===== src/rtl/phrase_sequencer.sv =====
// Phrase sequencer: steps through a range of phrase-table addresses, latching
// each phrase ID and counting step ticks within the phrase. A phrase ends on
// its final step tick, followed by a one-cycle FETCH of the next entry.
// When the last address finishes, playback either loops or parks in DONE.
module phrase_sequencer #(
  parameter int FIRST_ADDR       = 1,
  parameter int LAST_ADDR        = 152,
  parameter int STEPS_PER_PHRASE = 16
) (
  input  logic       clk,
  input  logic       rst_n,
  input  logic       start,
  input  logic       stop,
  input  logic       loop_en,
  input  logic       step_tick,
  input  logic [4:0] db_entry,
  output logic [7:0] db_addr,
  output logic [4:0] phrase_id,
  output logic [3:0] step_idx,
  output logic       phrase_valid,
  output logic       busy,
  output logic       song_done
);

  localparam logic [7:0] FIRST_A   = 8'(FIRST_ADDR);
  localparam logic [7:0] LAST_A    = 8'(LAST_ADDR);
  localparam logic [3:0] LAST_STEP = 4'(STEPS_PER_PHRASE - 1);

  typedef enum logic [1:0] {
    S_IDLE  = 2'd0,
    S_FETCH = 2'd1,
    S_PLAY  = 2'd2,
    S_DONE  = 2'd3
  } state_e;

  state_e     state_q, state_d;
  logic [7:0] db_addr_q, db_addr_d;
  logic [4:0] phrase_id_q, phrase_id_d;
  logic [3:0] step_idx_q, step_idx_d;
  logic       valid_q, valid_d;
  logic       busy_q, busy_d;
  logic       done_q, done_d;
  logic       pend_q, pend_d;
  logic       tick_eff_s;

  // A tick owed from the FETCH cycle counts as a tick on the next PLAY cycle.
  assign tick_eff_s = step_tick | pend_q;

  // State register and all registered outputs; reset is asynchronous.
  always_ff @(posedge clk or negedge rst_n) begin
    if (!rst_n) begin
      state_q     <= S_IDLE;
      db_addr_q   <= 8'd0;
      phrase_id_q <= 5'd0;
      step_idx_q  <= 4'd0;
      valid_q     <= 1'b0;
      busy_q      <= 1'b0;
      done_q      <= 1'b0;
      pend_q      <= 1'b0;
    end else begin
      state_q     <= state_d;
      db_addr_q   <= db_addr_d;
      phrase_id_q <= phrase_id_d;
      step_idx_q  <= step_idx_d;
      valid_q     <= valid_d;
      busy_q      <= busy_d;
      done_q      <= done_d;
      pend_q      <= pend_d;
    end
  end

  // Next-state and next-output logic; stop overrides every other request.
  always_comb begin
    state_d     = state_q;
    db_addr_d   = db_addr_q;
    phrase_id_d = phrase_id_q;
    step_idx_d  = step_idx_q;
    valid_d     = valid_q;
    pend_d      = pend_q;

    if (stop) begin
      state_d    = S_IDLE;
      valid_d    = 1'b0;
      step_idx_d = 4'd0;
      pend_d     = 1'b0;
    end else begin
      case (state_q)
        S_IDLE, S_DONE: begin
          if (start) begin
            state_d    = S_FETCH;
            db_addr_d  = FIRST_A;
            step_idx_d = 4'd0;
            valid_d    = 1'b0;
            pend_d     = 1'b0;
          end else begin
            state_d = state_q;
          end
        end
        S_FETCH: begin
          // db_entry already reflects db_addr_q; latch it and start playing.
          phrase_id_d = db_entry;
          step_idx_d  = 4'd0;
          valid_d     = 1'b1;
          pend_d      = pend_q | step_tick;
          state_d     = S_PLAY;
        end
        S_PLAY: begin
          // Two coincident ticks (owed + new) keep one owed for later.
          pend_d = step_tick & pend_q;
          if (tick_eff_s) begin
            if (step_idx_q == LAST_STEP) begin
              valid_d = 1'b0;
              if (db_addr_q < LAST_A) begin
                db_addr_d = db_addr_q + 8'd1;
                state_d   = S_FETCH;
              end else if (loop_en) begin
                db_addr_d = FIRST_A;
                state_d   = S_FETCH;
              end else begin
                state_d = S_DONE;
                pend_d  = 1'b0;
              end
            end else begin
              step_idx_d = step_idx_q + 4'd1;
            end
          end else begin
            step_idx_d = step_idx_q;
          end
        end
        default: begin
          state_d = S_IDLE;
          valid_d = 1'b0;
        end
      endcase
    end

    busy_d = (state_d == S_FETCH) || (state_d == S_PLAY);
    done_d = (state_d == S_DONE);
  end

  assign db_addr      = db_addr_q;
  assign phrase_id    = phrase_id_q;
  assign step_idx     = step_idx_q;
  assign phrase_valid = valid_q;
  assign busy         = busy_q;
  assign song_done    = done_q;

endmodule


===== config.mk =====
export PLATFORM = ihp-sg13g2
export DESIGN_NAME = phrase_sequencer
export DESIGN_NICKNAME = d
export VERILOG_FILES = /design/src/rtl/phrase_sequencer.sv
export SDC_FILE = /design/constraint.sdc
export NUM_CORES = 1
export LEC_CHECK = 0
export ABC_AREA = 1
export BUFFER_PORTS_ARGS = -buffer_cell sg13g2_buf_2
export CAP_MARGIN = 30
export CORE_MARGIN = 22
export CORE_UTILIZATION = 45
export DETAILED_ROUTE_END_ITERATION = 8
export HOLD_SLACK_MARGIN = 0.12
export PLACE_DENSITY = 0.7
export SYNTH_ARGS = -nofsm -noshare
export SYNTH_HDL_FRONTEND = slang
export SYNTH_SLANG_ARGS = --single-unit

===== constraint.sdc =====
create_clock -name clk -period 1.7 [get_ports clk]
set_input_delay 0.34 -clock clk [delete_from_list [all_inputs] [get_ports clk]]
set_output_delay 0.34 -clock clk [all_outputs]
set_load 0.01 [all_outputs]

-- After elaboration in Yosys (flattened, before gate mapping)
Cells that the tools add are included.
- bits in registers: 23
- word-level logic and storage cells: 66
- add/sub/neg operators: 2
- order comparisons: 1
- equal/unequal tests: 15
- multiplexer cells: 29
- bitwise logic cells: 3
- reductions and logical operators: 8
- operators with widths (kind ; number):
    $mux 8 ; 5
    $mux 4 ; 4
    $pmux 8 s2 ; 1
    $ne 3x3->1 const B ; 5
    $mux 2 ; 6
    $pmux 4 s3 ; 1
    $mux 1 ; 9
    $add 8x1->8 const B ; 1
    $eq 2x2->1 const B ; 4
    $lt 8x8->1 const B ; 1
    $ne 2x2->1 const B ; 3
    $pmux 1 s3 ; 2
    $pmux 2 s3 ; 1
    $reduce_and 3->1 ; 2
    $reduce_and 6->1 ; 1
    $add 4x1->4 const B ; 1
    $eq 2x1->1 const B ; 2
    $eq 4x4->1 const B ; 1
    $logic_not 2->1 ; 1
    $reduce_and 2->1 ; 1
    $reduce_bool 2->1 ; 1
    $reduce_or 2->1 ; 1
    $and 1x1->1 ; 1
    $logic_or 1x1->1 ; 1
    other kinds (2) ; 2

-- Logic depth before layout (Yosys ltp)
Gate-level depths: netlist of the first run.
- depth after elaboration: 8
- mapped depth: 10
- depth with buffers taken out: 9

-- Worst setup path after synthesis of the first run
No wires, ideal clock.
- path kind: input to register
- start: in step_tick
- end: reg db_addr_q[0] (netlist: db_addr[0])
- library setup time: 120 ps
- data arrival time: 1010 ps
- data required time: 1580 ps
- setup slack: 571 ps
- stages: 10
- path through: nor2_1 > inv_1 > nand3_1 > nand2_1 > nand3_1 > nor2b_2 > buf_8 > nand2_2 > nand2_1 > nand2_1
- cells in the longest elaborated chain, start to end: 3
- ends and longest elaborated chain (element ; RTL line ; text):
    from (decl) ; 15 ; input logic step_tick,
    $or 1x1->1 ; 47 ; assign tick_eff_s = step_tick | pend_q;
    $ne 2x2->1 (no line) ; -- ;
    $reduce_and 6->1 (no line) ; -- ;
    to (signal assigned) ; 62 ; db_addr_q <= db_addr_d;
    to (decl) ; 37 ; logic [7:0] db_addr_q, db_addr_d;
Every way passes these cells.
A chain may end at the register's enable or synchronous reset.

-- Worst setup path in the final report of the first run
- start: reg step_idx_q[0] (netlist: step_idx[0])
- end: reg db_addr_q[3] (netlist: db_addr[3])
- cells in the longest elaborated chain, start to end: 3
- ends and longest elaborated chain (element ; RTL line ; text):
    from (decl) ; 39 ; logic [3:0] step_idx_q, step_idx_d;
    from (signal assigned) ; 64 ; step_idx_q <= step_idx_d;
    $eq 4x4->1 ; 111 ; if (step_idx_q == LAST_STEP) begin
    $ne 2x2->1 (no line) ; -- ;
    $reduce_and 6->1 (no line) ; -- ;
Every way passes these cells.

==> run summary, run 1 <==
Buffers on Ports -> 30
gr usage total -> 4.30%
Crit path largest cell delay -> 0.23 ns
Post-CTS Hold Fix Bufs -> 0
total iterations of the first detailed-routing run -> 4
CP Buf/Inv Count -> 1
Die Y -> 113 um
combinational share of power -> 18.1%
HP Class -> register to register
CTS Root Cell -> buf_2
number of well taps -> 0
final setup vio count -> 0
pin count of the biggest net entering global routing -> 9
share of cells above drive strength 1 -> 21.7%
WL/cell -> 20.7 um
CP startpoint kind -> register
FF-to-FF setup slack -> 0.47 ns
Post-CTS Resized -> 0
Core ar. -> 4670 um^2
first-pass GRT wire length -> 5970 um
pwr dens -> 527 nW/um^2
Seq pwr share -> 68.9%
most common library cell in the layout ignoring fill and taps -> nand2_1
HPWL Detailed -> 3110 um
max-fanout violation count -> 0
Int Pwr -> 0.00103 W
Routed Antenna Nets -> 0
r2r startpoint -> step_idx[0]$_DFFE_PN0P_
power share of the clock group -> 13.0%
Synth Net Count -> 154
antenna cells -> 0
fin nets -> 196
Max Slew Vio Count -> 0
Max Cap Viol -> 0
Die W -> 113 um
register bit total from synthesis -> 23
hold wc startpoint -> phrase_valid$_DFFE_PN0P_
Synth cell types -> 19
Fin. Hold Viols -> 0
Metal2 WL -> 1920 um
cell count after placement -> 178
initial antenna violation count -> 0
routed vias -> 1032
Net Switching -> 0.000274 W
status -> complete, no violations
number of buffers created by CTS -> 5
Sw Ratio -> 21.0%
Avg Inst Size Synth -> 14.9 um^2
Sequential cell area -> 1130 um^2
Max VDD drop -> 0.00339 V
number of vias per cell -> 5.61
vias in the first global route -> 1044
Clk pin slew, worst setup/hold paths -> 0.07 ns
crit path max fanout -> 6
total wire length -> 3800 um
Crit path max-delay family -> simple AND/OR/NAND/NOR gates
CP most frequent cell -> nand2_1
area delta synth->final -> 16.1%
sequential-to-total area share from yosys stat -> 52.8%
most frequent cells in the layout -> 37 x nand2_1, 35 x buf_2, 23 x dfrbpq_1
CTS tree -> done
boundary pin count -> 31
Setup TNS Final -> 0 ns
die area -> 12700 um^2
Post CTS Setup Buffer Count -> 0
Post-DP Area -> 2430 um^2
fmax -> 813 MHz
Tcrit/Tclk final -> 72.4%
Finished Cell Area -> 2480 um^2
GR Overflow Total -> 0
Critical-path top delay cell -> dfrbpq_1
area of the multi-input gates -> 882 um^2
cell area after synthesis -> 2140 um^2
crit end category -> register
RD Place Congestion -> 0.512
Syn. warnings -> 1
worst path arrival time -> 1.32 ns
initial core utilization -> 45.7%
WHS Path Cells -> 2
Pleak -> 145 nW
Max Root-Sink Buffers -> 2
WL Metal4 -> 44 um
Clk Latency, worst-skew pair -> 0.20 ns
FP Rows -> 18
Data required, critical path -> 1.79 ns
post-route insts no fill -> 184
Max transition margin -> 85.8%
fin crit period -> 1.23 ns
Crit Path Class -> register to register
Slew @ Worst Pin -> 0.355 ns
clock sinks -> 23
CTS H-tree depth -> 2
Syn Inst Count -> 143
RSZ-0062 raised after global routing -> no
Fillers -> 284
Post-route DRC -> 0
crit path cell chain -> nand2_2 > nor2b_2 > nand3_1 > nand2_1 > nand3_1 > nor2b_2 > nand2_2 > buf_1 > nand2_1 > nand2_1
FF-to-FF path depth -> 10
final worst clock skew -> 0.00748 ns
reg-to-reg critical path endpoint -> db_addr[3]$_DFFE_PN0P_
initial DRC count -> 38
length of routed Metal3 wiring -> 1840 um
Min-Delay Endpoint -> phrase_valid$_DFFE_PN0P_
[kinds of logic (layout without fill, tap and decap cells)]
family | after synthesis | in the layout | share of synthesized area, %
buffers and inverters | 20 | 61 | 5.95
XOR/XNOR | 1 | 1 | 0.680
AND/OR/NAND/NOR | 85 | 85 | 32.5
flip-flops | 23 | 23 | 52.8
AO/OA/AOI/OAI | 9 | 9 | 3.82
multiplexers | 5 | 5 | 4.25
[stage by stage]
step | util, % | hold slack [ns] | worst slack, ns | power [W]
floorplan | - | 0.303 | 0.571 | 0.00104
global placement | 52.0 | 0.290 | 0.370 | 0.00115
detailed placement | 52.0 | 0.291 | 0.299 | 0.00116
CTS | 53.1 | 0.312 | 0.453 | 0.00132
global route | 53.1 | 0.316 | 0.342 | 0.00136
finish | 53.1 | 0.315 | 0.469 | 0.00131
[sequential cells by signal, indices dropped and copies added (netlist names)]
name and cells:
phrase_valid 1, db_addr 8, state_q 2, phrase_id 5, busy 1, pend_q 1
song_done 1, step_idx 4
[metal layers]
| layer | global-route usage, % | up-vias | part of all wire, % |
|---|---|---|---|
| Metal1 | - | 559 | - |
| Metal2 | 10.6 | 463 | 50 |
| Metal3 | 7.07 | 10 | 48 |
| Metal4 | 0 | 0 | 1.2 |
| Metal5 | 0 | - | 0 |
[synth_stat cells]
master | count | share of area, %
buf_8 | 1 | 1.1
nand2_2 | 2 | 1.0
xnor2_1 | 1 | 0.68
and2_1 | 1 | 0.42
nor2_1 | 17 | 5.8
nand2b_1 | 1 | 0.42
nor2_2 | 1 | 0.51
nand2_1 | 37 | 13
mux2_1 | 5 | 4.2
nor2b_2 | 2 | 1.2
inv_1 | 19 | 4.8
nand3_1 | 14 | 5.9
a21oi_1 | 5 | 2.1
nor2b_1 | 1 | 0.42
o21ai_1 | 4 | 1.7
nand4_1 | 3 | 1.5
dfrbpq_1 | 23 | 53
nand3b_1 | 1 | 0.59
nor3_1 | 5 | 2.1
[worst max-delay path by stage]
stage | from | end | cells past startpoint
2_1_floorplan | step_tick | db_addr[0]$_DFFE_PN0P_ | 10
3_3_place_gp | step_tick | db_addr[3]$_DFFE_PN0P_ | 11
3_5_place_dp | step_tick | db_addr[3]$_DFFE_PN0P_ | 11
4_1_cts | step_idx[0]$_DFFE_PN0P_ | db_addr[3]$_DFFE_PN0P_ | 10
5_1_grt | step_idx[0]$_DFFE_PN0P_ | db_addr[3]$_DFFE_PN0P_ | 10
6_report | step_idx[0]$_DFFE_PN0P_ | db_addr[3]$_DFFE_PN0P_ | 10
[final cells by class]
cell class | count | area share (%)
flip-flops and latches | 23 | 45.5
inverters | 19 | 4.17
multi-input cells | 100 | 35.6
repair buffers | 36 | 12.7
clock buffers | 5 | 1.83
clock inverters | 1 | 0.220
[power groups by stage]
| stage | clock network (W) | registers [W] | logic, W |
|---|---|---|---|
| 2_1_floorplan | 0 | 0.000928 | 0.000112 |
| 3_3_place_gp | 0 | 0.000911 | 0.000238 |
| 3_5_place_dp | 0 | 0.000916 | 0.000242 |
| 4_1_cts | 0.000177 | 0.000902 | 0.000243 |
| 5_1_grt | 0.000190 | 0.000908 | 0.000264 |
| 6_report | 0.000170 | 0.000900 | 0.000237 |
[tightest hold or removal path, delay by kind of cell (launching register included)]
| family | cells | cell delay, ns |
|---|---|---|
| flip-flops | 1 | 0.19 |
| AND/OR/NAND/NOR | 1 | 0.05 |
| AO/OA/AOI/OAI | 1 | 0.04 |
(Power assumes the default switching activity.)
==> run 2: changes to the inputs <==
--- a/config.mk
+++ b/config.mk
@@ -12,7 +12,7 @@
 export CORE_UTILIZATION = 45
 export DETAILED_ROUTE_END_ITERATION = 8
 export HOLD_SLACK_MARGIN = 0.12
-export PLACE_DENSITY = 0.7
+export PLACE_DENSITY = 0.72
 export SYNTH_ARGS = -nofsm -noshare
 export SYNTH_HDL_FRONTEND = slang
 export SYNTH_SLANG_ARGS = --single-unit
==> constraint.sdc (replaced) <==
create_clock -name clk -period 1.1 [get_ports clk]
set_input_delay 0.22 -clock clk [delete_from_list [all_inputs] [get_ports clk]]
set_output_delay 0.22 -clock clk [all_outputs]
set_load 0.01 [all_outputs]
==> run summary, run 2 (synthesis gave the netlist of run 1 again) <==
status -> complete, no violations (unchanged)
initial core utilization -> 45.7% (unchanged)
area delta synth->final -> 24.0% (was 16.1%)
crit path cell chain -> nand2_2 > nor2b_2 > nand3_1 > nand2_1 > nand3_1 > nor2b_2 > nand2_2 > buf_1 > nand2_1 > nand2_1 (unchanged)
CTS H-tree depth -> 2 (unchanged)
max-fanout violation count -> 0 (unchanged)
Crit path max-delay family -> simple AND/OR/NAND/NOR gates (unchanged)
total iterations of the first detailed-routing run -> 4 (unchanged)
Die Y -> 113 um (unchanged)
number of well taps -> 0 (unchanged)
fin crit period -> 1.08 ns (was 1.23 ns)
antenna cells -> 0 (unchanged)
gr usage total -> 4.85% (was 4.30%)
Core ar. -> 4670 um^2 (unchanged)
area of the multi-input gates -> 893 um^2 (was 882 um^2)
crit path from -> step_idx[1]$_DFFE_PN0P_ (was step_idx[0]$_DFFE_PN0P_)
CTS Root Cell -> buf_2 (unchanged)
Post-DP Area -> 2570 um^2 (was 2430 um^2)
CP most frequent cell -> nand2_1 (unchanged)
Post-route DRC -> 0 (unchanged)
Int Pwr -> 0.00163 W (was 0.00103 W)
Seq pwr share -> 66.3% (was 68.9%)
Max Root-Sink Buffers -> 2 (unchanged)
Tcrit/Tclk final -> 98.0% (was 72.4%)
Fin. Hold Viols -> 0 (unchanged)
Crit path largest cell delay -> 0.20 ns (was 0.23 ns)
Post-CTS Hold Fix Bufs -> 0 (unchanged)
fmax -> 928 MHz (was 813 MHz)
Sw Ratio -> 21.4% (was 21.0%)
total wire length -> 4130 um (was 3800 um)
boundary pin count -> 31 (unchanged)
crit end category -> register (unchanged)
WL/cell -> 20.5 um (was 20.7 um)
final worst clock skew -> 0.00372 ns (was 0.00748 ns)
Setup TNS Final -> 0 ns (unchanged)
Sequential cell area -> 1130 um^2 (about the same)
Max VDD drop -> 0.00484 V (was 0.00339 V)
crit path max fanout -> 3 (was 6)
first-pass GRT wire length -> 6700 um (was 5970 um)
initial antenna violation count -> 0 (unchanged)
length of routed Metal3 wiring -> 1790 um (was 1840 um)
Clk pin slew, worst setup/hold paths -> 0.07 ns (about the same)
Crit Path Class -> register to register (unchanged)
Finished Cell Area -> 2650 um^2 (was 2480 um^2)
total power -> 0.00208 W (was 0.00131 W)
combinational share of power -> 20.7% (was 18.1%)
initial DRC count -> 52 (was 38)
fin nets -> 213 (was 196)
routed vias -> 1089 (was 1032)
Max Cap Viol -> 0 (unchanged)
Slew @ Worst Pin -> 0.222 ns (was 0.355 ns)
Critical-path top delay cell -> dfrbpq_1 (unchanged)
Buffers on Ports -> 30 (unchanged)
HP Class -> primary input to register (was register to register)
Data required, critical path -> 1.20 ns (was 1.79 ns)
Die W -> 113 um (unchanged)
share of cells above drive strength 1 -> 23.9% (was 21.7%)
Clk Latency, worst-skew pair -> 0.20 ns (about the same)
number of buffers created by CTS -> 5 (unchanged)
power share of the clock group -> 13.0% (about the same)
final setup vio count -> 0 (unchanged)
RD Place Congestion -> 0.480 (was 0.512)
Routed Antenna Nets -> 0 (unchanged)
pwr dens -> 785 nW/um^2 (was 527 nW/um^2)
worst path arrival time -> 1.17 ns (was 1.32 ns)
CTS tree -> done (unchanged)
pin count of the biggest net entering global routing -> 9 (unchanged)
RSZ-0062 raised after global routing -> yes (was no)
Net Switching -> 0.000444 W (was 0.000274 W)
r2r startpoint -> step_idx[1]$_DFFE_PN0P_ (was step_idx[0]$_DFFE_PN0P_)
vias in the first global route -> 1118 (was 1044)
hold wc startpoint -> db_entry[0] (was phrase_valid$_DFFE_PN0P_)
pre-CTS setup slack -> -0.0134 ns (was 0.299 ns)
Max Slew Vio Count -> 0 (unchanged)
Max transition margin -> 91.2% (was 85.8%)
most frequent cells in the layout -> 36 x nand2_1, 36 x buf_2, 21 x dfrbpq_1 (was 37 x nand2_1, 35 x buf_2, 23 x dfrbpq_1)
CP startpoint kind -> register (unchanged)
CP Buf/Inv Count -> 1 (unchanged)
Pleak -> 134 nW (was 145 nW)
HPWL Detailed -> 3340 um (was 3110 um)
Top Metal Used -> Metal4 (unchanged)
clock sinks -> 23 (unchanged)
max FFs per register -> 8 (unchanged)
FP Rows -> 18 (unchanged)
Setup WS post-layout -> 0.0225 ns (was 0.469 ns)
WL Metal4 -> 70 um (was 44 um)
number of vias per cell -> 5.42 (was 5.61)
GR Overflow Total -> 0 (unchanged)
Fillers -> 287 (was 284)
Metal2 WL -> 2270 um (was 1920 um)
die area -> 12700 um^2 (unchanged)
==> run 2: stage by stage <==
step                      util [%]  std cells  hold WS [ns]
after global routing          56.7        201         0.176
after CTS                     56.1        199         0.188
final                         56.7        201         0.202
after global placement        55.0        193         0.294
after floorplan                  -        143         0.303
after detailed placement      55.0        193         0.295
==> run 2: power by group through the flow <==
stage | Combinational, W | Sequential (W) | Clock [W]
finish | 0.000431 | 0.00138 | 0.000270
floorplan | 0.000173 | 0.00143 | 0
global placement | 0.000428 | 0.00139 | 0
global route | 0.000484 | 0.00138 | 0.000312
detailed placement | 0.000434 | 0.00140 | 0
CTS | 0.000437 | 0.00138 | 0.000283
==> run 2: area by class of cell <==
cell class,instances,share of cell area (%)
clock buffer,5,1.71
clock inverter,1,0.205
inverter,19,3.90
multi-input combinational,100,33.7
sequential,23,42.7
timing repair buffer,53,17.8
==> run 2: what timing repair did <==
item	4_1_cts	5_1_grt
hold endpoints to repair	0	0
resized for setup	0	4
endpoints found under the setup margin	0	12
setup buffers	0	2
==> run 2: routing by layer <==
layer   track usage, %  up-vias
Metal3            7.47       21
Metal1               -      591
Metal2            12.6      477
Metal4               0        0
Metal5               0        -
==> run 2: final timing paths <==
kind,to,cells past startpoint,slack [ns]
min in group asynchronous,db_addr[6]$_DFFE_PN0P_,1,0.23
worst min-delay path,phrase_id[0]$_DFFE_PN0P_,2,0.20
worst min register to register,phrase_valid$_DFFE_PN0P_,2,0.32
max in group asynchronous,step_idx[1]$_DFFE_PN0P_,2,0.58
worst max register to register,db_addr[2]$_DFFE_PN0P_,10,0.02
worst max-delay path,db_addr[2]$_DFFE_PN0P_,10,0.02
==> run 2: worst reg2reg max path, stage by stage (launching register included) <==
cell      delay [ns]
dfrbpq_1        0.20
nand2_2         0.07
nor2b_2         0.07
nand3_1         0.09
nand2_1         0.06
nand3_1         0.11
nor2b_2         0.12
nand2_2         0.07
buf_1           0.09
nand2_1         0.04
nand2_1         0.05
==> run 3: changes to the inputs <==
--- a/config.mk
+++ b/config.mk
@@ -8,11 +8,13 @@
 export ABC_AREA = 1
 export BUFFER_PORTS_ARGS = -buffer_cell sg13g2_buf_2
 export CAP_MARGIN = 30
+export CELL_PAD_IN_SITES_DETAIL_PLACEMENT = 0
+export CELL_PAD_IN_SITES_GLOBAL_PLACEMENT = 1
 export CORE_MARGIN = 22
-export CORE_UTILIZATION = 45
+export CORE_UTILIZATION = 37
 export DETAILED_ROUTE_END_ITERATION = 8
 export HOLD_SLACK_MARGIN = 0.12
-export PLACE_DENSITY = 0.72
+export PLACE_DENSITY_LB_ADDON = 0.1
 export SYNTH_ARGS = -nofsm -noshare
 export SYNTH_HDL_FRONTEND = slang
 export SYNTH_SLANG_ARGS = --single-unit
==> run summary, run 3 (synthesis gave the netlist of run 1 again) <==
CTS H-tree depth -> 2 (unchanged)
crit end category -> register (unchanged)
fin crit period -> 1.05 ns (was 1.08 ns)
most common library cell in the layout ignoring fill and taps -> buf_2
Pleak -> 179 nW (was 134 nW)
total wire length -> 4290 um (was 4130 um)
Setup WS post-layout -> 0.0460 ns (was 0.0225 ns)
Die W -> 120 um (was 113 um)
Fin. Hold Viols -> 0 (unchanged)
Max Slew Vio Count -> 0 (unchanged)
total iterations of the first detailed-routing run -> 4 (unchanged)
HP Class -> primary input to register (unchanged)
WL/cell -> 20.9 um (was 20.5 um)
CP startpoint kind -> register (unchanged)
Slew @ Worst Pin -> 0.182 ns (was 0.222 ns)
Core ar. -> 5450 um^2 (was 4670 um^2)
Clk Latency, worst-skew pair -> 0.19 ns (was 0.20 ns)
WL Metal4 -> 48 um (was 70 um)
r2r startpoint -> step_idx[1]$_DFFE_PN0P_ (unchanged)
reg-to-reg critical path endpoint -> db_addr[1]$_DFFE_PN0P_ (was db_addr[2]$_DFFE_PN0P_)
final worst clock skew -> 0.00461 ns (was 0.00372 ns)
pwr dens -> 800 nW/um^2 (was 785 nW/um^2)
post-route insts no fill -> 205 (was 201)
fmax -> 949 MHz (was 928 MHz)
die area -> 14400 um^2 (was 12700 um^2)
HPWL Detailed -> 3380 um (was 3340 um)
number of vias per cell -> 5.16 (was 5.42)
final setup vio count -> 0 (unchanged)
cell count after placement -> 196 (was 193)
Buffers on Ports -> 30 (unchanged)
Max Root-Sink Buffers -> 2 (unchanged)
RSZ-0062 raised after global routing -> yes (unchanged)
most frequent cells in the layout -> 33 x buf_2, 27 x nand2_1, 21 x buf_1 (was 36 x nand2_1, 36 x buf_2, 21 x dfrbpq_1)
fin nets -> 217 (was 213)
length of routed Metal3 wiring -> 1710 um (was 1790 um)
WHS Path Cells -> 2 (unchanged)
antenna cells -> 0 (unchanged)
number of well taps -> 0 (unchanged)
status -> complete, no violations (unchanged)
FP Rows -> 19 (was 18)
area delta synth->final -> 28.6% (was 24.0%)
total power -> 0.00220 W (was 0.00208 W)
first-pass GRT wire length -> 6750 um (was 6700 um)
initial DRC count -> 88 (was 52)
Tcrit/Tclk final -> 95.8% (was 98.0%)
CTS Root Cell -> buf_4 (was buf_2)
Crit Path Class -> register to register (unchanged)
Max Cap Viol -> 0 (unchanged)
Post-CTS Hold Fix Bufs -> 0 (unchanged)
worst-case hold slack -> 0.214 ns (was 0.202 ns)
Min-Delay Endpoint -> phrase_id[0]$_DFFE_PN0P_ (unchanged)
worst path arrival time -> 1.14 ns (was 1.17 ns)
Data required, critical path -> 1.18 ns (was 1.20 ns)
number of buffers created by CTS -> 5 (unchanged)
gr usage total -> 4.39% (was 4.85%)
vias in the first global route -> 1087 (was 1118)
Max transition margin -> 92.8% (was 91.2%)
initial core utilization -> 39.2% (was 45.7%)
GR Overflow Total -> 0 (unchanged)
initial antenna violation count -> 0 (unchanged)
pre-CTS setup slack -> -0.0103 ns (was -0.0134 ns)
hold wc startpoint -> db_entry[0] (unchanged)
Post-route DRC -> 0 (unchanged)
Setup TNS Final -> 0 ns (unchanged)
share of cells above drive strength 1 -> 29.3% (was 23.9%)
CTS tree -> done (unchanged)
FF-to-FF path depth -> 10 (unchanged)
pin count of the biggest net entering global routing -> 9 (unchanged)
max FFs per register -> 8 (unchanged)
max-fanout violation count -> 0 (unchanged)
Die Y -> 120 um (was 113 um)
clock sinks -> 23 (unchanged)
Clk pin slew, worst setup/hold paths -> 0.05 ns (was 0.07 ns)
boundary pin count -> 31 (unchanged)
Routed Antenna Nets -> 0 (unchanged)
FF-to-FF setup slack -> 0.05 ns (was 0.02 ns)
Metal2 WL -> 2530 um (was 2270 um)
routed vias -> 1057 (was 1089)
Max VDD drop -> 0.00338 V (was 0.00484 V)
crit path max fanout -> 3 (unchanged)
RD Place Congestion -> 0.481 (was 0.480)
==> run 3: cell count changes in the layout (fill, tap and decap cells not counted), moves of 2 or more <==
cell and delta:
buf_4 +4, nand2_2 +9, dfrbpq_2 +2, buf_2 -3, dfrbpq_1 -2, nand2_1 -9
buf_1 +2
==> run 3: repair_timing <==
item | in CTS | in global routing
setup buffers | 0 | 3
resized for setup | 0 | 16
endpoints found under the setup margin | 0 | 9
==> run 3: through the flow <==
stage	util, %	instance area [um^2]
after floorplan	-	2140
after global placement	47.6	2590
after detailed placement	47.6	2590
after CTS	49.0	2670
after global routing	50.4	2750
final	50.4	2750
==> run 3: worst max-delay path by stage <==
stage	start	endpoint	slack (ns)	cells past startpoint
floorplan	step_idx[0]$_DFFE_PN0P_	db_addr[0]$_DFFE_PN0P_	0.05	10
global placement	step_tick	db_addr[7]$_DFFE_PN0P_	0.02	11
detailed placement	step_tick	db_addr[0]$_DFFE_PN0P_	-0.01	11
CTS	step_idx[0]$_DFFE_PN0P_	db_addr[3]$_DFFE_PN0P_	0.02	10
global route	step_idx[1]$_DFFE_PN0P_	db_addr[0]$_DFFE_PN0P_	-0.07	10
finish	step_idx[1]$_DFFE_PN0P_	db_addr[1]$_DFFE_PN0P_	0.05	10
==> run 3: layout make-up <==
type                    count  area, um^2
clock buffers               5        72.6
clock inverters             1        5.44
fillers                   340        2700
inverters                  19         103
multi-input cells         100         918
flip-flops and latches     23        1130
repair buffers             57         513
==> run 3: power by group <==
group	internal (W)	switching, W
logic	0.000221	0.000237
registers	0.00134	0.0000433
clock network	0.000170	0.000184
==> run 3: routing by layer <==
metal / global-route usage, % / part of all wire, %
Metal5: 0 / 0
Metal3: 6.45 / 40
Metal4: 0.0336 / 1.1
Metal2: 11.8 / 59
==> run 3: critical path, cell delays in order (launching register included) <==
cell	delay, ns
dfrbpq_2	0.20
nand2_2	0.06
nor2b_2	0.06
nand3_1	0.08
nand2_1	0.06
nand3_1	0.11
nor2b_2	0.11
nand2_2	0.08
buf_2	0.10
nand2_1	0.04
nand2_1	0.04
